Note: the PDK is modified. The flow below ran on ASAP7 with modified .lib files, in which the cells' delays, pin capacitances and power were randomly rescaled. The results are therefore not those of the original ASAP7. The other PDK files (.lef, .gds, wire RC) are unchanged.

[config.mk]
export PLATFORM = asap7
export DESIGN_NAME = program_loader_flat
export DESIGN_NICKNAME = d
export VERILOG_FILES = /design/src/rtl/program_loader_if.sv /design/src/rtl/program_loader.sv /design/src/flat_wrapper.sv
export SDC_FILE = /design/constraint.sdc
export NUM_CORES = 1
export LEC_CHECK = 0
export BC_NLDM_LIB_FILES = /design/modified/asap7sc7p5t_AO_RVT_FF_nldm_211120.lib /design/modified/asap7sc7p5t_INVBUF_RVT_FF_nldm_220122.lib /design/modified/asap7sc7p5t_OA_RVT_FF_nldm_211120.lib /design/modified/asap7sc7p5t_SIMPLE_RVT_FF_nldm_211120.lib /design/modified/asap7sc7p5t_SEQ_RVT_FF_nldm_220123.lib
export BUFFER_PORTS_ARGS = -buffer_cell BUFx2_ASAP7_75t_R
export CAP_MARGIN = 20
export CORE_MARGIN = 1.5
export CORE_UTILIZATION = 59
export CORNER = BC
export DETAILED_ROUTE_END_ITERATION = 8
export MAX_ROUTING_LAYER = M5
export PLACE_DENSITY_LB_ADDON = 0.25
export SETUP_SLACK_MARGIN = 5.0
export SLEW_MARGIN = 10
export SYNTH_ARGS = -nofsm -noshare
export SYNTH_HDL_FRONTEND = slang
export SYNTH_SLANG_ARGS = --single-unit
[constraint.sdc]
# times in ps, capacitances in fF
create_clock -name clk -period 240 [get_ports clk]
set_input_delay 48 -clock clk [delete_from_list [all_inputs] [get_ports clk]]
set_output_delay 48 -clock clk [all_outputs]
set_load 2 [all_outputs]
[src/rtl/program_loader_if.sv]
// program_loader_if: byte-stream handshake, control and instruction-memory write port of the loader.
interface program_loader_if #(parameter int ADDR_W = 8);
  logic              start_i;
  logic [7:0]        byte_i;
  logic              byte_valid_i;
  logic              byte_ready_o;
  logic [ADDR_W-1:0] ins_addr_o;
  logic [31:0]       ins_data_o;
  logic              ins_wea_o;
  logic              cpu_hold_o;
  logic              done_o;
  logic              error_o;
  modport master (
    output start_i, byte_i, byte_valid_i,
    input  byte_ready_o, ins_addr_o, ins_data_o, ins_wea_o, cpu_hold_o, done_o, error_o
  );
  modport slave (
    input  start_i, byte_i, byte_valid_i,
    output byte_ready_o, ins_addr_o, ins_data_o, ins_wea_o, cpu_hold_o, done_o, error_o
  );
endinterface

[src/rtl/program_loader.sv]
// program_loader: loads a length-prefixed big-endian word stream into instruction memory,
// holding the core in reset until a load completes successfully.
module program_loader #(
  parameter int DEPTH  = 256,
  parameter int ADDR_W = 8
) (
  input  logic              clk,
  input  logic              rst_n,
  program_loader_if.slave   bus
);
  localparam logic [2:0] IDLE   = 3'd0;
  localparam logic [2:0] LEN_HI = 3'd1;
  localparam logic [2:0] LEN_LO = 3'd2;
  localparam logic [2:0] DATA   = 3'd3;
  localparam logic [2:0] WRITE  = 3'd4;
  localparam logic [2:0] DONE   = 3'd5;
  localparam logic [2:0] ERR    = 3'd6;
  localparam logic [15:0] MAX_CNT = 16'(DEPTH);

  logic [2:0]        state_q, state_d;
  logic [15:0]       count_q, count_d;
  logic [15:0]       idx_q, idx_d;
  logic [1:0]        bcnt_q, bcnt_d;
  logic [ADDR_W-1:0] addr_q, addr_d;
  logic [31:0]       data_q, data_d;
  logic              ready_q, wea_q, hold_q, done_q, err_q;
  logic              xfer;

  assign xfer = bus.byte_valid_i & ready_q;

  always_comb begin
    state_d = state_q;
    count_d = count_q;
    idx_d   = idx_q;
    bcnt_d  = bcnt_q;
    addr_d  = addr_q;
    data_d  = data_q;
    case (state_q)
      IDLE, DONE, ERR: if (bus.start_i) begin
        state_d = LEN_HI;
        idx_d   = '0;
        addr_d  = '0;
      end
      LEN_HI: if (xfer) begin
        count_d = {bus.byte_i, count_q[7:0]};
        state_d = LEN_LO;
      end
      LEN_LO: if (xfer) begin
        count_d = {count_q[15:8], bus.byte_i};
        bcnt_d  = '0;
        state_d = (count_d == 16'd0) ? DONE : (count_d > MAX_CNT) ? ERR : DATA;
      end
      DATA: if (xfer) begin
        data_d  = {data_q[23:0], bus.byte_i};
        bcnt_d  = bcnt_q + 2'd1;
        state_d = (bcnt_q == 2'd3) ? WRITE : DATA;
      end
      WRITE: begin
        addr_d  = addr_q + ADDR_W'(1);
        idx_d   = idx_q + 16'd1;
        state_d = (idx_d == count_q) ? DONE : DATA;
      end
      default: state_d = IDLE;
    endcase
  end

  // Outputs are registered from the next state so they line up with the state they describe.
  always_ff @(posedge clk or negedge rst_n) begin
    if (!rst_n) begin
      state_q <= IDLE;
      count_q <= '0;
      idx_q   <= '0;
      bcnt_q  <= '0;
      addr_q  <= '0;
      data_q  <= '0;
      ready_q <= 1'b0;
      wea_q   <= 1'b0;
      hold_q  <= 1'b1;
      done_q  <= 1'b0;
      err_q   <= 1'b0;
    end else begin
      state_q <= state_d;
      count_q <= count_d;
      idx_q   <= idx_d;
      bcnt_q  <= bcnt_d;
      addr_q  <= addr_d;
      data_q  <= data_d;
      ready_q <= (state_d == LEN_HI) || (state_d == LEN_LO) || (state_d == DATA);
      wea_q   <= state_d == WRITE;
      hold_q  <= state_d != DONE;
      done_q  <= state_d == DONE;
      err_q   <= state_d == ERR;
    end
  end

  assign bus.byte_ready_o = ready_q;
  assign bus.ins_addr_o   = addr_q;
  assign bus.ins_data_o   = data_q;
  assign bus.ins_wea_o    = wea_q;
  assign bus.cpu_hold_o   = hold_q;
  assign bus.done_o       = done_q;
  assign bus.error_o      = err_q;
endmodule

[src/flat_wrapper.sv]
// flat-port wrapper written by rule: the top's interface ports become plain ports
module program_loader_flat 
#(
  parameter int DEPTH  = 256,
  parameter int ADDR_W = 8
)
  (clk, rst_n, bus_start_i, bus_byte_i, bus_byte_valid_i, bus_byte_ready_o, bus_ins_addr_o, bus_ins_data_o, bus_ins_wea_o, bus_cpu_hold_o, bus_done_o, bus_error_o);
  program_loader_if #(.ADDR_W(ADDR_W)) bus_i ();
  input  logic clk;
  input  logic rst_n;
  input wire logic [$bits(bus_i.start_i)-1:0] bus_start_i;
  input wire logic [$bits(bus_i.byte_i)-1:0] bus_byte_i;
  input wire logic [$bits(bus_i.byte_valid_i)-1:0] bus_byte_valid_i;
  output wire logic [$bits(bus_i.byte_ready_o)-1:0] bus_byte_ready_o;
  output wire logic [$bits(bus_i.ins_addr_o)-1:0] bus_ins_addr_o;
  output wire logic [$bits(bus_i.ins_data_o)-1:0] bus_ins_data_o;
  output wire logic [$bits(bus_i.ins_wea_o)-1:0] bus_ins_wea_o;
  output wire logic [$bits(bus_i.cpu_hold_o)-1:0] bus_cpu_hold_o;
  output wire logic [$bits(bus_i.done_o)-1:0] bus_done_o;
  output wire logic [$bits(bus_i.error_o)-1:0] bus_error_o;
  assign bus_i.start_i = bus_start_i;
  assign bus_i.byte_i = bus_byte_i;
  assign bus_i.byte_valid_i = bus_byte_valid_i;
  assign bus_byte_ready_o = bus_i.byte_ready_o;
  assign bus_ins_addr_o = bus_i.ins_addr_o;
  assign bus_ins_data_o = bus_i.ins_data_o;
  assign bus_ins_wea_o = bus_i.ins_wea_o;
  assign bus_cpu_hold_o = bus_i.cpu_hold_o;
  assign bus_done_o = bus_i.done_o;
  assign bus_error_o = bus_i.error_o;
  program_loader #(.DEPTH(DEPTH), .ADDR_W(ADDR_W)) u_core (.clk(clk), .rst_n(rst_n), .bus(bus_i));
endmodule
[asap7_excerpts/config.mk]
# Some lines of asap7/config.mk
# The design's config.mk overrides what is set with ?=.
export DONT_USE_CELLS          = *x1p*_ASAP7* *xp*_ASAP7*
export DONT_USE_CELLS          += SDF* ICG*
export IO_PLACER_H             ?= M4
export IO_PLACER_V             ?= M5
export MIN_ROUTING_LAYER       ?= M2
export MIN_CLK_ROUTING_LAYER   ?= M4
export MAX_ROUTING_LAYER       ?= M7
[asap7_excerpts/tech.lef]
# Some lines of asap7/lef/asap7_tech_1x_201209.lef
LAYER M2
  TYPE ROUTING ;
  DIRECTION HORIZONTAL ;
  WIDTH 0.018 ;
  PITCH 0.045 0.036 ;
END M2
LAYER M3
  TYPE ROUTING ;
  DIRECTION VERTICAL ;
  PITCH 0.036 ;
  WIDTH 0.018 ;
END M3
LAYER M4
  TYPE ROUTING ;
  DIRECTION HORIZONTAL ;
  PITCH 0.048 ;
  WIDTH 0.024 ;
END M4
LAYER M5
  TYPE ROUTING ;
  DIRECTION VERTICAL ;
  PITCH 0.048 ;
  WIDTH 0.024 ;
END M5
LAYER M6
  TYPE ROUTING ;
  DIRECTION HORIZONTAL ;
  PITCH 0.064 ;
  WIDTH 0.032 ;
END M6
LAYER M7
  TYPE ROUTING ;
  DIRECTION VERTICAL ;
  PITCH 0.064 ;
  WIDTH 0.032 ;
  TYPE ROUTING ;
  DIRECTION VERTICAL ;
END M7
# Some lines of asap7/lef/asap7sc7p5t_28_R_1x_220121a.lef
SITE asap7sc7p5t
  CLASS CORE ;
  SIZE 0.054 BY 0.270 ;
END asap7sc7p5t
[asap7_excerpts/setRC.tcl]
# Some lines of asap7/setRC.tcl
# Resistance in kohm and capacitance in fF, per um of wire. Final timing uses extracted values instead.
set_layer_rc -layer M2 -resistance 4.62311E-02 -capacitance 1.84542E-01
set_layer_rc -layer M3 -resistance 3.63251E-02 -capacitance 1.53955E-01
set_layer_rc -layer M4 -resistance 2.03083E-02 -capacitance 1.89434E-01
set_layer_rc -layer M5 -resistance 1.93005E-02 -capacitance 1.71593E-01
set_layer_rc -layer M6 -resistance 1.18619E-02 -capacitance 1.76146E-01
set_layer_rc -layer M7 -resistance 1.25311E-02 -capacitance 1.47030E-01
set_wire_rc -signal -resistance 3.23151E-02 -capacitance 1.73323E-01
set_wire_rc -clock -resistance 5.13971E-02 -capacitance 1.44549E-01
[asap7_excerpts/modified/cells.lib]
/* modified .lib (not the original values) */
/* Excerpt of the modified library that the flow read. It holds, for a selection of cell families,
   the type with the most total area after synthesis. It also covers part of the worst setup path
   after synthesis. Some of that path's arcs have their delay table, with only the index points near
   the path's slews and loads. Of an arc's conditions, only those that set its delay on the path are
   kept. The other tables are samples, cut to their first index points. All files have the units and
   conditions of the first. Other cells, attributes and tables are omitted. */
/* /design/modified/asap7sc7p5t_AO_RVT_FF_nldm_211120.lib (modified) */
library (asap7sc7p5t_AO_RVT_FF_nldm_211120) {
  delay_model : table_lookup;
  capacitive_load_unit (1,ff);
  leakage_power_unit : "1pW";
  time_unit : "1ps";
  voltage_unit : "1V";
  input_threshold_pct_fall : 50;
  input_threshold_pct_rise : 50;
  nom_voltage : 0.77;
  output_threshold_pct_fall : 50;
  output_threshold_pct_rise : 50;
  slew_lower_threshold_pct_fall : 10;
  slew_lower_threshold_pct_rise : 10;
  slew_upper_threshold_pct_fall : 90;
  slew_upper_threshold_pct_rise : 90;
  lu_table_template (delay_template_7x7_x1) {
    variable_1 : input_net_transition;
    variable_2 : total_output_net_capacitance;
  }
  power_lut_template (power_template_7x7_x1) {
    variable_1 : input_transition_time;
    variable_2 : total_output_net_capacitance;
  }
  cell (AO21x1_ASAP7_75t_R) {
    area : 0.08748;
    leakage_power () {
      value : 85.2957;
    }
    pin (Y) {
      direction : output;
      function : "(A1 * A2) + (B)";
      max_capacitance : 46.08;
      timing () {
        related_pin : "A1";
        timing_sense : positive_unate;
        timing_type : combinational;
        cell_rise (delay_template_7x7_x1) {
          index_1 ("5, 10, 20");
          index_2 ("0.72, 1.44");
          values ( \
            "7.26024, 8.5996", \
            "7.7772, 9.11875", \
            "8.63312, 9.9992" \
          );
        }
      }
      internal_power () {
        related_pin : "B";
        when : "(!A1 * !A2)";
        rise_power (power_template_7x7_x1) {
          index_1 ("5, 10");
          index_2 ("0.72, 1.44, 2.88");
          values ( \
            "0.0685097, 0.0717327, 0.0745278", \
            "0.0652201, 0.0678722, 0.0707652" \
          );
        }
      }
    }
    pin (A1) {
      direction : input;
      capacitance : 0.601408;
      rise_capacitance : 0.601408;
      fall_capacitance : 0.593249;
    }
    pin (A2) {
      direction : input;
      capacitance : 0.615148;
      rise_capacitance : 0.615148;
      fall_capacitance : 0.614981;
    }
    pin (B) {
      direction : input;
      capacitance : 0.615429;
      rise_capacitance : 0.608013;
      fall_capacitance : 0.615429;
    }
  }
}
/* /design/modified/asap7sc7p5t_INVBUF_RVT_FF_nldm_220122.lib (modified) */
library (asap7sc7p5t_INVBUF_RVT_FF_nldm_211120) {
  lu_table_template (delay_template_7x7_x1) {
    variable_1 : input_net_transition;
    variable_2 : total_output_net_capacitance;
  }
  cell (BUFx2_ASAP7_75t_R) {
    area : 0.0729;
    leakage_power () {
      value : 162.65;
    }
    pin (Y) {
      direction : output;
      function : "A";
      max_capacitance : 92.16;
      timing () {
        related_pin : "A";
        timing_sense : positive_unate;
        timing_type : combinational;
        cell_rise (delay_template_7x7_x1) {
          index_1 ("5, 10");
          index_2 ("1.44, 2.88, 5.76");
          values ( \
            "9.49642, 11.2079, 14.2427", \
            "10.6375, 12.3446, 15.3813" \
          );
        }
      }
    }
    pin (A) {
      direction : input;
      capacitance : 0.473174;
      rise_capacitance : 0.473174;
      fall_capacitance : 0.472899;
    }
  }
  cell (INVx1_ASAP7_75t_R) {
    area : 0.04374;
    leakage_power () {
      value : 60.6661;
    }
    pin (Y) {
      direction : output;
      function : "!A";
      max_capacitance : 46.08;
      timing () {
        related_pin : "A";
        timing_sense : negative_unate;
        timing_type : combinational;
        cell_rise (delay_template_7x7_x1) {
          index_1 ("5, 10, 20");
          index_2 ("0.72, 1.44, 2.88");
          values ( \
            "3.7066, 5.11599, 7.87579", \
            "4.76141, 6.31614, 9.0635", \
            "6.25416, 8.31931, 11.5735" \
          );
        }
      }
    }
    pin (A) {
      direction : input;
      capacitance : 0.656367;
      rise_capacitance : 0.656331;
      fall_capacitance : 0.656367;
    }
  }
}
/* /design/modified/asap7sc7p5t_OA_RVT_FF_nldm_211120.lib (modified) */
library (asap7sc7p5t_OA_RVT_FF_nldm_211120) {
  lu_table_template (delay_template_7x7_x1) {
    variable_1 : input_net_transition;
    variable_2 : total_output_net_capacitance;
  }
  power_lut_template (power_template_7x7_x1) {
    variable_1 : input_transition_time;
    variable_2 : total_output_net_capacitance;
  }
  cell (OA211x2_ASAP7_75t_R) {
    area : 0.11664;
    pin (Y) {
      direction : output;
      function : "(A1 * B * C) + (A2 * B * C)";
      max_capacitance : 92.16;
      timing () {
        related_pin : "B";
        timing_sense : positive_unate;
        timing_type : combinational;
        when : "(A1 * A2 * C)";
        cell_fall (delay_template_7x7_x1) {
          index_1 ("10, 20, 40");
          index_2 ("1.44, 2.88, 5.76");
          values ( \
            "26.6114, 29.4295, 33.9214", \
            "29.6766, 32.4987, 36.9924", \
            "36.4975, 39.2879, 43.7762" \
          );
        }
      }
    }
    pin (A1) {
      direction : input;
      capacitance : 0.519519;
      rise_capacitance : 0.515173;
      fall_capacitance : 0.519519;
    }
    pin (A2) {
      direction : input;
      capacitance : 0.547602;
      rise_capacitance : 0.547264;
      fall_capacitance : 0.547602;
    }
    pin (B) {
      direction : input;
      capacitance : 0.419536;
      rise_capacitance : 0.419536;
      fall_capacitance : 0.413079;
    }
    pin (C) {
      direction : input;
      capacitance : 0.429371;
      rise_capacitance : 0.429371;
      fall_capacitance : 0.421576;
    }
  }
  cell (OA21x2_ASAP7_75t_R) {
    area : 0.10206;
    leakage_power () {
      value : 119.577;
    }
    pin (Y) {
      direction : output;
      function : "(A1 * B) + (A2 * B)";
      max_capacitance : 92.16;
      internal_power () {
        related_pin : "B";
        when : "(!A1 * A2)";
        rise_power (power_template_7x7_x1) {
          index_1 ("5, 10");
          index_2 ("1.44, 2.88, 5.76");
          values ( \
            "0.161403, 0.168872, 0.177196", \
            "0.157017, 0.163991, 0.172757" \
          );
        }
      }
    }
    pin (A1) {
      direction : input;
      capacitance : 0.593623;
      rise_capacitance : 0.585715;
      fall_capacitance : 0.593623;
    }
    pin (A2) {
      direction : input;
      capacitance : 0.62255;
      rise_capacitance : 0.62255;
      fall_capacitance : 0.622484;
    }
    pin (B) {
      direction : input;
      capacitance : 0.610868;
      rise_capacitance : 0.610868;
      fall_capacitance : 0.604082;
    }
  }
}
/* /design/modified/asap7sc7p5t_SIMPLE_RVT_FF_nldm_211120.lib (modified) */
library (asap7sc7p5t_SIMPLE_RVT_FF_nldm_250407) {
  lu_table_template (delay_template_7x7) {
    variable_1 : input_net_transition;
    variable_2 : total_output_net_capacitance;
  }
  cell (AND2x2_ASAP7_75t_R) {
    area : 0.08748;
    pin (Y) {
      direction : output;
      function : "(A * B)";
      max_capacitance : 92.16;
      timing () {
        related_pin : "B";
        timing_sense : positive_unate;
        timing_type : combinational;
        cell_rise (delay_template_7x7) {
          index_1 ("5, 10, 20");
          index_2 ("1.44, 2.88");
          values ( \
            "13.5339, 15.8695", \
            "14.8869, 17.2123", \
            "17.3668, 19.6911" \
          );
        }
      }
    }
    pin (A) {
      direction : input;
      capacitance : 0.452422;
      rise_capacitance : 0.452422;
      fall_capacitance : 0.443389;
    }
    pin (B) {
      direction : input;
      capacitance : 0.461609;
      rise_capacitance : 0.460911;
      fall_capacitance : 0.461609;
    }
  }
  cell (AND3x1_ASAP7_75t_R) {
    area : 0.08748;
    cell_leakage_power : 103.172;
    leakage_power () {
      value : 103.172;
    }
    pin (Y) {
      direction : output;
      function : "(A * B * C)";
      max_capacitance : 46.08;
    }
    pin (A) {
      direction : input;
      capacitance : 0.522658;
      rise_capacitance : 0.521938;
      fall_capacitance : 0.522658;
    }
    pin (B) {
      direction : input;
      capacitance : 0.489958;
      rise_capacitance : 0.489958;
      fall_capacitance : 0.481021;
    }
    pin (C) {
      direction : input;
      capacitance : 0.516334;
      rise_capacitance : 0.516334;
      fall_capacitance : 0.506782;
    }
  }
  cell (AND5x2_ASAP7_75t_R) {
    area : 0.2916;
    pin (Y) {
      direction : output;
      function : "(A * B * C * D * E)";
      max_capacitance : 368.64;
      timing () {
        related_pin : "E";
        timing_sense : positive_unate;
        timing_type : combinational;
        cell_rise (delay_template_7x7) {
          index_1 ("5, 10");
          index_2 ("5.76, 11.52");
          values ( \
            "33.3873, 41.8379", \
            "34.1474, 42.6013" \
          );
        }
      }
    }
    pin (A) {
      direction : input;
      capacitance : 0.869304;
      rise_capacitance : 0.866624;
      fall_capacitance : 0.869304;
    }
    pin (B) {
      direction : input;
      capacitance : 0.83088;
      rise_capacitance : 0.83088;
      fall_capacitance : 0.806072;
    }
    pin (C) {
      direction : input;
      capacitance : 0.856312;
      rise_capacitance : 0.856312;
      fall_capacitance : 0.831288;
    }
    pin (D) {
      direction : input;
      capacitance : 0.829672;
      rise_capacitance : 0.829672;
      fall_capacitance : 0.8018;
    }
    pin (E) {
      direction : input;
      capacitance : 0.820296;
      rise_capacitance : 0.820296;
      fall_capacitance : 0.792394;
    }
  }
  cell (MAJx2_ASAP7_75t_R) {
    area : 0.13122;
    cell_leakage_power : 230.346;
    leakage_power () {
      value : 230.346;
    }
    pin (Y) {
      direction : output;
      function : "(A * B) + (A * C) + (B * C)";
      max_capacitance : 92.16;
      timing () {
        related_pin : "A";
        timing_sense : positive_unate;
        timing_type : combinational;
        cell_rise (delay_template_7x7) {
          index_1 ("5, 10, 20");
          index_2 ("1.44, 2.88");
          values ( \
            "15.4061, 17.7897", \
            "16.7451, 19.125", \
            "19.3938, 21.7666" \
          );
        }
      }
    }
    pin (A) {
      direction : input;
      capacitance : 0.653488;
      rise_capacitance : 0.653488;
      fall_capacitance : 0.653185;
    }
    pin (B) {
      direction : input;
      capacitance : 1.23819;
      rise_capacitance : 1.22725;
      fall_capacitance : 1.23819;
    }
    pin (C) {
      direction : input;
      capacitance : 1.06629;
      rise_capacitance : 1.06376;
      fall_capacitance : 1.06629;
    }
  }
  cell (NAND2x1_ASAP7_75t_R) {
    area : 0.08748;
    cell_leakage_power : 108.804;
    leakage_power () {
      value : 108.804;
    }
    pin (Y) {
      direction : output;
      function : "(!A) + (!B)";
      max_capacitance : 46.08;
    }
    pin (A) {
      direction : input;
      capacitance : 1.20846;
      rise_capacitance : 1.20846;
      fall_capacitance : 1.17075;
    }
    pin (B) {
      direction : input;
      capacitance : 1.21022;
      rise_capacitance : 1.20841;
      fall_capacitance : 1.21022;
    }
  }
  cell (NAND3x1_ASAP7_75t_R) {
    area : 0.16038;
    pin (Y) {
      direction : output;
      function : "(!A) + (!B) + (!C)";
      max_capacitance : 46.08;
      timing () {
        related_pin : "B";
        timing_sense : negative_unate;
        timing_type : combinational;
        cell_fall (delay_template_7x7) {
          index_1 ("10, 20");
          index_2 ("1.44, 2.88, 5.76");
          values ( \
            "5.04412, 6.66781, 9.85807", \
            "5.85469, 7.721, 11.0519" \
          );
        }
      }
    }
    pin (A) {
      direction : input;
      capacitance : 1.59116;
      rise_capacitance : 1.58622;
      fall_capacitance : 1.59116;
    }
    pin (B) {
      direction : input;
      capacitance : 1.5478;
      rise_capacitance : 1.5478;
      fall_capacitance : 1.49753;
    }
    pin (C) {
      direction : input;
      capacitance : 1.49342;
      rise_capacitance : 1.49342;
      fall_capacitance : 1.43776;
    }
  }
  cell (NOR2x1_ASAP7_75t_R) {
    area : 0.08748;
    cell_leakage_power : 52.7538;
    leakage_power () {
      value : 52.7538;
    }
    pin (Y) {
      direction : output;
      function : "(!A * !B)";
      max_capacitance : 46.08;
      timing () {
        related_pin : "A";
        timing_sense : negative_unate;
        timing_type : combinational;
        cell_rise (delay_template_7x7) {
          index_1 ("5, 10");
          index_2 ("0.72, 1.44, 2.88");
          values ( \
            "5.07968, 6.49394, 9.26006", \
            "5.9921, 7.4515, 10.2315" \
          );
        }
      }
    }
    pin (A) {
      direction : input;
      capacitance : 0.936918;
      rise_capacitance : 0.905365;
      fall_capacitance : 0.936918;
    }
    pin (B) {
      direction : input;
      capacitance : 0.949603;
      rise_capacitance : 0.949603;
      fall_capacitance : 0.947918;
    }
  }
  cell (OR3x1_ASAP7_75t_R) {
    area : 0.08748;
    cell_leakage_power : 103.386;
    leakage_power () {
      value : 103.386;
    }
    pin (Y) {
      direction : output;
      function : "(A) + (B) + (C)";
      max_capacitance : 46.08;
    }
    pin (A) {
      direction : input;
      capacitance : 0.594862;
      rise_capacitance : 0.594862;
      fall_capacitance : 0.593745;
    }
    pin (B) {
      direction : input;
      capacitance : 0.558;
      rise_capacitance : 0.547329;
      fall_capacitance : 0.558;
    }
    pin (C) {
      direction : input;
      capacitance : 0.588104;
      rise_capacitance : 0.576178;
      fall_capacitance : 0.588104;
    }
  }
  cell (OR5x1_ASAP7_75t_R) {
    area : 0.11664;
    pin (Y) {
      direction : output;
      function : "(A) + (B) + (C) + (D) + (E)";
      max_capacitance : 46.08;
      timing () {
        related_pin : "E";
        timing_sense : positive_unate;
        timing_type : combinational;
        cell_fall (delay_template_7x7) {
          index_1 ("20, 40, 80");
          index_2 ("1.44, 2.88");
          values ( \
            "34.3802, 39.1747", \
            "36.6053, 41.4046", \
            "39.4973, 44.4407" \
          );
        }
      }
    }
    pin (A) {
      direction : input;
      capacitance : 0.516279;
      rise_capacitance : 0.516279;
      fall_capacitance : 0.514547;
    }
    pin (B) {
      direction : input;
      capacitance : 0.475455;
      rise_capacitance : 0.465086;
      fall_capacitance : 0.475455;
    }
    pin (C) {
      direction : input;
      capacitance : 0.473631;
      rise_capacitance : 0.46276;
      fall_capacitance : 0.473631;
    }
    pin (D) {
      direction : input;
      capacitance : 0.474001;
      rise_capacitance : 0.462285;
      fall_capacitance : 0.474001;
    }
    pin (E) {
      direction : input;
      capacitance : 0.511101;
      rise_capacitance : 0.498638;
      fall_capacitance : 0.511101;
    }
  }
  cell (TIEHIx1_ASAP7_75t_R) {
    area : 0.04374;
    cell_leakage_power : 1.43564;
    leakage_power () {
      value : 1.43564;
    }
    pin (H) {
      direction : output;
      function : "1";
    }
  }
  cell (XNOR2x2_ASAP7_75t_R) {
    area : 0.16038;
    cell_leakage_power : 132.754;
    leakage_power () {
      value : 132.754;
    }
    pin (Y) {
      direction : output;
      function : "(A * B) + (!A * !B)";
      max_capacitance : 92.16;
      timing () {
        related_pin : "A";
        timing_sense : non_unate;
        timing_type : combinational;
        cell_rise (delay_template_7x7) {
          index_1 ("20, 40");
          index_2 ("1.44, 2.88");
          values ( \
            "22.9564, 25.1355", \
            "25.7502, 27.929" \
          );
        }
      }
    }
    pin (A) {
      direction : input;
      capacitance : 0.995661;
      rise_capacitance : 0.989764;
      fall_capacitance : 0.995661;
    }
    pin (B) {
      direction : input;
      capacitance : 0.933193;
      rise_capacitance : 0.933193;
      fall_capacitance : 0.84476;
    }
  }
}
/* /design/modified/asap7sc7p5t_SEQ_RVT_FF_nldm_220123.lib (modified) */
library (asap7sc7p5t_SEQ_RVT_FF_nldm_220123) {
  lu_table_template (delay_template_7x7) {
    variable_1 : input_net_transition;
    variable_2 : total_output_net_capacitance;
  }
  power_lut_template (passive_power_template_7x1) {
    variable_1 : input_transition_time;
  }
  cell (DFFASRHQNx1_ASAP7_75t_R) {
    area : 0.37908;
    leakage_power () {
      value : 211.645;
    }
    pin (QN) {
      direction : output;
      function : "IQN";
      max_capacitance : 46.08;
      timing () {
        related_pin : "CLK";
        timing_sense : non_unate;
        timing_type : rising_edge;
        cell_fall (delay_template_7x7) {
          index_1 ("5, 10");
          index_2 ("2.88, 5.76, 11.52");
          values ( \
            "46.7566, 56.3899, 71.9257", \
            "48.2945, 57.9249, 73.4601" \
          );
        }
      }
    }
    pin (CLK) {
      direction : input;
      capacitance : 0.523278;
      rise_capacitance : 0.523278;
      fall_capacitance : 0.523076;
      internal_power () {
        when : "(!D * !RESETN * !SETN * !QN)";
        rise_power (passive_power_template_7x1) {
          index_1 ("5, 10");
          values ( \
            "0.264255, 0.260431" \
          );
        }
      }
    }
    pin (D) {
      direction : input;
      capacitance : 0.648366;
      rise_capacitance : 0.648366;
      fall_capacitance : 0.645331;
    }
    pin (RESETN) {
      direction : input;
      capacitance : 0.835025;
      rise_capacitance : 0.835025;
      fall_capacitance : 0.832315;
    }
    pin (SETN) {
      direction : input;
      capacitance : 1.21104;
      rise_capacitance : 1.20859;
      fall_capacitance : 1.21104;
    }
    ff (IQN,IQNN) {
      clear : "!SETN";
      clocked_on : "CLK";
      next_state : "!D";
      preset : "!RESETN";
    }
  }
}
(results with the modified .lib)
* Word-level counts from Yosys, hierarchy flattened
Cells that the tools add are included.
W data, S select, Z words.
** Word-level totals
- Flip-flop bits (word level) :: 82
- Input port bits :: 12
- Output and inout port bits :: 45
- Logic and storage cells :: 68
** Cells by class
- Add/sub/neg operators :: 3
- Magnitude comparators :: 1
- Equal/unequal tests :: 18
- Muxes and demuxes :: 19
- Bitwise gates (word level) :: 3
- Reduce and logical (&&, ||, !) cells :: 12
** Operators by type and width (number)
- $pmux W16 S2 :: 2
- $mux W16 :: 2
- $mux W3 :: 8
- $eq A3 B3 Y1 const B :: 6
- $add A16 B1 Y16 const B :: 1
- $eq A16 B16 Y1 :: 1
- $gt A16 B9 Y1 const B :: 1
- $logic_not A16 Y1 :: 1
- $mux W8 :: 2
- $pmux W8 S2 :: 1
- $pmux W3 S5 :: 1
- $eq A3 B2 Y1 const B :: 4
- $reduce_and A3 Y1 :: 3
- $add A8 B1 Y8 const B :: 1
- $eq A3 B1 Y1 const B :: 2
- $mux W2 :: 2
- $ne A2 B1 Y1 const B :: 2
- $pmux W2 S2 :: 1
- $reduce_and A2 Y1 :: 2
- $reduce_bool A2 Y1 :: 2
- $logic_not A3 Y1 :: 1
- $ne A3 B3 Y1 const B :: 1
- $reduce_or A3 Y1 :: 1
- $add A2 B1 Y2 const B :: 1
- 5 further kinds :: 7

* Logic depth before layout (Yosys ltp)
- Word-level depth :: 8
- Mapped depth :: 9
- Depth with buffers taken out :: 7

* Least setup slack after synthesis
OpenSTA, ideal clock, no wires.
- Path kind :: flip-flop to flip-flop
- Start :: reg u_core.idx_q[4]
- End :: reg u_core.ready_q (netlist: u_core.bus.byte_ready_o)
- Library setup time :: 5.9 ps
- Data arrival time :: 220.5 ps
- Data required time :: 234.1 ps
- Path slack :: 13.6 ps
- Stages on the path, launching flop included :: 8
- Period minus slack after synthesis :: 226.4 ps
- Cells stage by stage :: DFFASRHQNx1 > OR5x1 > OR5x1 > XNOR2x2 > AND2x2 > AND5x2 > NAND3x1 > OA211x2
** On the way
- Longest elaborated chain between the ends :: 7
- Elaborated cells on any way between the ends :: 9
- Classes of those cells :: add/sub (1); eq/ne (4); mux (2); reduce/logical (2)
** Ends and longest elaborated chain
- start: declaration :: line program_loader.sv:22 : logic [15:0] idx_q, idx_d;
- start signal: assignment :: line program_loader.sv:84 : idx_q <= idx_d;
- $add A16 B1 Y16 (*) :: line program_loader.sv:60 : idx_d = idx_q + 16'd1;
- $eq A16 B16 Y1 (*) :: line program_loader.sv:61 : state_d = (idx_d == count_q) ? DONE : DATA;
- $mux W3 (*) :: line program_loader.sv:61
- $pmux W3 S5 (*) :: line program_loader.sv:38 : case (state_q)
- $eq A3 B1 Y1 or $eq A3 B2 Y1 (tied branches) :: line program_loader.sv:88 : ready_q <= (state_d == LEN_HI) || (state_d == LEN_LO) || (state_d == DATA);
- $logic_or A1 B1 Y1 :: line program_loader.sv:88
- $logic_or A1 B1 Y1 (*) :: line program_loader.sv:88
- end signal: assignment :: line program_loader.sv:88
- end: declaration :: line program_loader.sv:26 : logic ready_q, wea_q, hold_q, done_q, err_q;
Every way passes the cells marked *; elsewhere a longest branch is shown, timed or not.
A chain may end at the register's enable or synchronous reset.

* Worst setup path in the final report
- Start :: reg u_core.idx_q[3]
- End :: reg u_core.ready_q (netlist: u_core.bus.byte_ready_o)
Same word-level chain as after synthesis.

* Use of the excerpt's cells after synthesis
** Instances and area
- DFFASRHQNx1 :: number 82, area of all instances 31.085 um^2
- OA21x2 :: number 44, area of all instances 4.491 um^2
- AO21x1 :: number 49, area of all instances 4.287 um^2
- OR3x1 :: number 44, area of all instances 3.849 um^2
- INVx1 :: number 73, area of all instances 3.193 um^2
- XNOR2x2 :: number 16, area of all instances 2.566 um^2
- NOR2x1 :: number 23, area of all instances 2.012 um^2
- BUFx2 :: number 27, area of all instances 1.968 um^2
- NAND2x1 :: number 18, area of all instances 1.575 um^2
- AND3x1 :: number 17, area of all instances 1.487 um^2
- OA211x2 :: number 6, area of all instances 0.700 um^2
- AND2x2 :: number 6, area of all instances 0.525 um^2
- OR5x1 :: number 4, area of all instances 0.467 um^2
- NAND3x1 :: number 2, area of all instances 0.321 um^2
- AND5x2 :: number 1, area of all instances 0.292 um^2
- MAJx2 :: number 1, area of all instances 0.131 um^2
- TIEHIx1 :: number 1, area of all instances 0.044 um^2
- types not in the excerpt (18) :: number 66, area of all instances 7.917 um^2
- all cells :: number 480, area of all instances 66.908 um^2

* Worst setup path after synthesis, arc by arc
OpenSTA, ideal clock, no wires.
** Start of the path
- Path kind :: flip-flop to flip-flop
- Launch clock arrival :: 0.0 ps
** Arcs
- DFFASRHQNx1 :: pins CLK to QN, edges rise to fall, input transition 0.0 ps, load capacitance 3.42 fF, cell delay 47.0 ps
- OR5x1 :: pins E to Y, edges fall to fall, input transition 29.4 ps, load capacitance 2.72 fF, cell delay 39.7 ps
- OR5x1 :: pins E to Y, edges fall to fall, input transition 20.3 ps, load capacitance 2.65 fF, cell delay 38.4 ps
- XNOR2x2 :: pins A to Y, edges fall to rise, input transition 20.0 ps, load capacitance 0.46 fF, cell delay 21.5 ps
- AND2x2 :: pins B to Y, edges rise to rise, input transition 5.9 ps, load capacitance 0.82 fF, cell delay 12.8 ps
- AND5x2 :: pins E to Y, edges rise to rise, input transition 6.2 ps, load capacitance 2.15 fF, cell delay 28.3 ps
- NAND3x1 :: pins B to Y, edges rise to fall, input transition 13.3 ps, load capacitance 3.24 fF, cell delay 7.4 ps
- OA211x2 :: pins B to Y, edges fall to fall, input transition 11.1 ps, load capacitance 0.65 fF, cell delay 25.4 ps
** At the end point
- Data arrival time :: 220.5 ps
- Data required time :: 234.1 ps
- Path slack :: 13.6 ps

(results with the modified .lib)
==> results.json <==
{
  "status": "finished clean",
  "route.m4.wl_um": 118,
  "synth_compound_area_share_pct": 19.7,
  "die_y_um": 13.6,
  "hpwl_um": 950,
  "numPortBuffers": 56,
  "clock_path_buffers": 2,
  "synth_xor_area_share_pct": 5.03,
  "worstHoldPathCells": 2,
  "rows": 38,
  "peakVddDrop_mv": 13.6,
  "grt_first_pass_wirelength_um": 2080,
  "m2Wirelength_um": 456,
  "seq_area_frac_synth_pct": 46.5,
  "vias": 4839,
  "drive_above_1_share_pct": 30.5,
  "die_w_um": 13.6,
  "drtIter0Drc": 145,
  "clock-sinks": 82,
  "ctsResizeCount": 0,
  "postSynthCellCount": 480,
  "worst_pin_slew_ps": 96.3,
  "report.final.hold_viol_count": 0,
  "mappedNetlistArea_um2": 66.9,
  "timing.final.crit_share_pct": 96.0,
  "tns_ps": 0,
  "pin_count": 57,
  "first_pass_iters": 4,
  "ys_warn_count": 1,
  "ys_types": 35,
  "syn_area_per_cell_um2": 0.139,
  "vias_per_cell": 6.86,
  "clk_latency_ps": 35,
  "cts_buffers": 9,
  "power_density_mw_per_mm2": 25500,
  "power.leakage_nw": 52.0,
  "rsz0062_at_grt": "false",
  "required_ps": 261,
  "grt_use_total_pct": 11.1,
  "core_area_um2": 109,
  "grt_max_degree": 42,
  "detail_route.wl_per_cell_um": 1.82,
  "gr-total-overflow": 0,
  "die_area_um2": 186,
  "clk_pin_slew_ps": 25,
  "end_kind": "flop",
  "reg2reg_depth": 9,
  "setup_violations": 0,
  "max_freq_mhz": 4340,
  "topRoutingLayerUsed": "M5",
  "hold_buffers": 0,
  "area_growth_pct": 17.4,
  "synth_seq_cells": 82,
  "path_max_fanout": 5,
  "cp.arrival_ps": 252,
  "finalClockSkew_ps": 3.84,
  "fin_nets": 636,
  "cts_max_level": 3,
  "drt-total-wl_um": 1280,
  "critPathLaunchType": "flop",
  "path_class": "flop to flop",
  "grt_pass1_vias": 4421,
  "m3_length_um": 658,
  "layout_common_cells": "DFFASRHQNx1 (82), TIEHIx1 (82), INVx1 (73)",
  "finalCriticalPeriod_ps": 230,
  "final_antenna_net_count": 0,
  "synthAdderAreaFrac_pct": 0.196,
  "cts_tree": "built",
  "utilization_pct": 72.4,
  "routabilityCongestion": 0.648,
  "yosys.area_share.simple_pct": 19.9,
  "drc": 0,
  "cap_violations": 0,
  "min_path_type": "input pin to flop",
  "synth_comb_area_leader": "simple AND/OR/NAND/NOR gates",
  "drv_slew": 0,
  "start_util_pct": 61.6,
  "slew_headroom_pct": 69.9,
  "antenna_cells": 0,
  "cts_root_buf": "BUFx2"
}
worst max-delay path: stages, from the launching register on:
cell	delay, ps
DFFASRHQNx1	48
OR5x1	37
BUFx3	14
BUFx3	10
OR3x1	27
OR2x2	21
AO21x1	9
AND5x1	17
NAND3x1	12
OA211x2	22
metal layers:
layer | track usage [%] | vias up
M1 | - | 1809
M2 | 19.6 | 2674
M3 | 17.5 | 302
M4 | 2.21 | 54
M5 | 2.38 | 0
M6 | - | 0
M7 | - | -
area by class of cell:
| class | instances | area (µm²) |
|---|---|---|
| timing repair buffer | 84 | 6.71 |
| sequential | 82 | 31.1 |
| inverter | 73 | 3.19 |
| fill | 572 | 30.0 |
| tap | 76 | 2.22 |
| multi-input combinational | 292 | 30.0 |
| clock inverter | 6 | 1.01 |
| tie | 82 | 3.59 |
| clock buffer | 10 | 0.744 |
per-stage QoR:
step | cell area (µm²) | hold WS (ps) | setup WS, ps | std cells | power, mW
CTS | 78.4 | 16.0 | 9.76 | 703 | 2.01
finish | 78.6 | 16.5 | 9.56 | 705 | 2.01
global route | 78.6 | 13.5 | 5.19 | 705 | 2.09
detailed placement | 76.5 | 43.6 | 5.64 | 685 | 1.76
global placement | 76.5 | 43.1 | 8.57 | 685 | 1.74
floorplan | 70.5 | 22.2 | 13.6 | 561 | 1.56
kinds of logic (layout without fill, tap and decap cells):
kind of cell               after synthesis  in the layout
xor gates and xnor gates                21             21
DFF                                     82             82
other                                    1             82
AOI/OAI and AO/OA                      128            128
buffers and inverters                  105            173
and+or+nand+nor                        142            142
adders and majority gates                1              1
power breakdown:
part           internal, mW  total, mW  switching (mW)
registers             0.571      0.695           0.124
clock network        0.0505      0.250           0.200
logic                 0.440       1.06           0.621
state kept, by name, indices dropped and copies added (netlist names), 2 cells and up:
| register | cells |
|---|---|
| u_core.bcnt_q | 2 |
| u_core.bus.ins_addr_o | 8 |
| u_core.bus.ins_data_o | 32 |
| u_core.idx_q | 16 |
| u_core.state_q | 3 |
| u_core.count_q | 16 |
path summary, 6_finish.rpt:
check	startpoint	to	slack, ps
setup / recovery	u_core.idx_q[3]$_DFFE_PN0P_	u_core.bus.byte_ready_o$_DFF_PN0_	10
setup reg to reg	u_core.idx_q[3]$_DFFE_PN0P_	u_core.bus.byte_ready_o$_DFF_PN0_	10
min in group asynchronous	rst_n	u_core.idx_q[5]$_DFFE_PN0P_	17
max in group asynchronous	rst_n	u_core.bus.ins_data_o[19]$_DFFE_PN0P_	166
hold / removal	bus_byte_i[6]	u_core.bus.ins_data_o[6]$_DFFE_PN0P_	17
hold reg to reg	u_core.bus.ins_addr_o[6]$_DFFE_PN0P_	u_core.bus.ins_addr_o[6]$_DFFE_PN0P_	45
synth_stat cells, drive strengths merged:
master / instances / area share [%]
OR4: 6 / 0.92
AOI21: 5 / 0.87
INV: 73 / 4.8
AND4: 4 / 0.61
OAI22: 3 / 0.65
BUF: 32 / 3.8
AO222: 1 / 0.26
OR3: 44 / 5.8
AO33: 1 / 0.22
AND5: 4 / 0.96
XNOR2: 16 / 3.8
TIEHI: 1 / 0.065
NOR3: 3 / 0.72
DFFASRHQN: 82 / 46
OR5: 4 / 0.70
AND3: 17 / 2.2
AO22: 5 / 0.98
AOI211: 1 / 0.26
AO32: 2 / 0.35
NOR2: 23 / 3.0
OAI21: 10 / 1.7
OR2: 11 / 1.4
NAND3: 2 / 0.48
XOR2: 5 / 1.2
AO21: 49 / 6.4
NAND2: 18 / 2.4
AND2: 6 / 0.78
AO221: 1 / 0.22
OA21: 44 / 6.7
OA211: 6 / 1.0
MAJ: 1 / 0.20
repair_timing:
action                                  CTS  global route
endpoints found under the setup margin    1             1
cloned                                    0             0
endpoints found under the hold margin     0             0
pin swaps                                 1             2
setup buffers                             2             2
(Power assumes the default switching activity.)
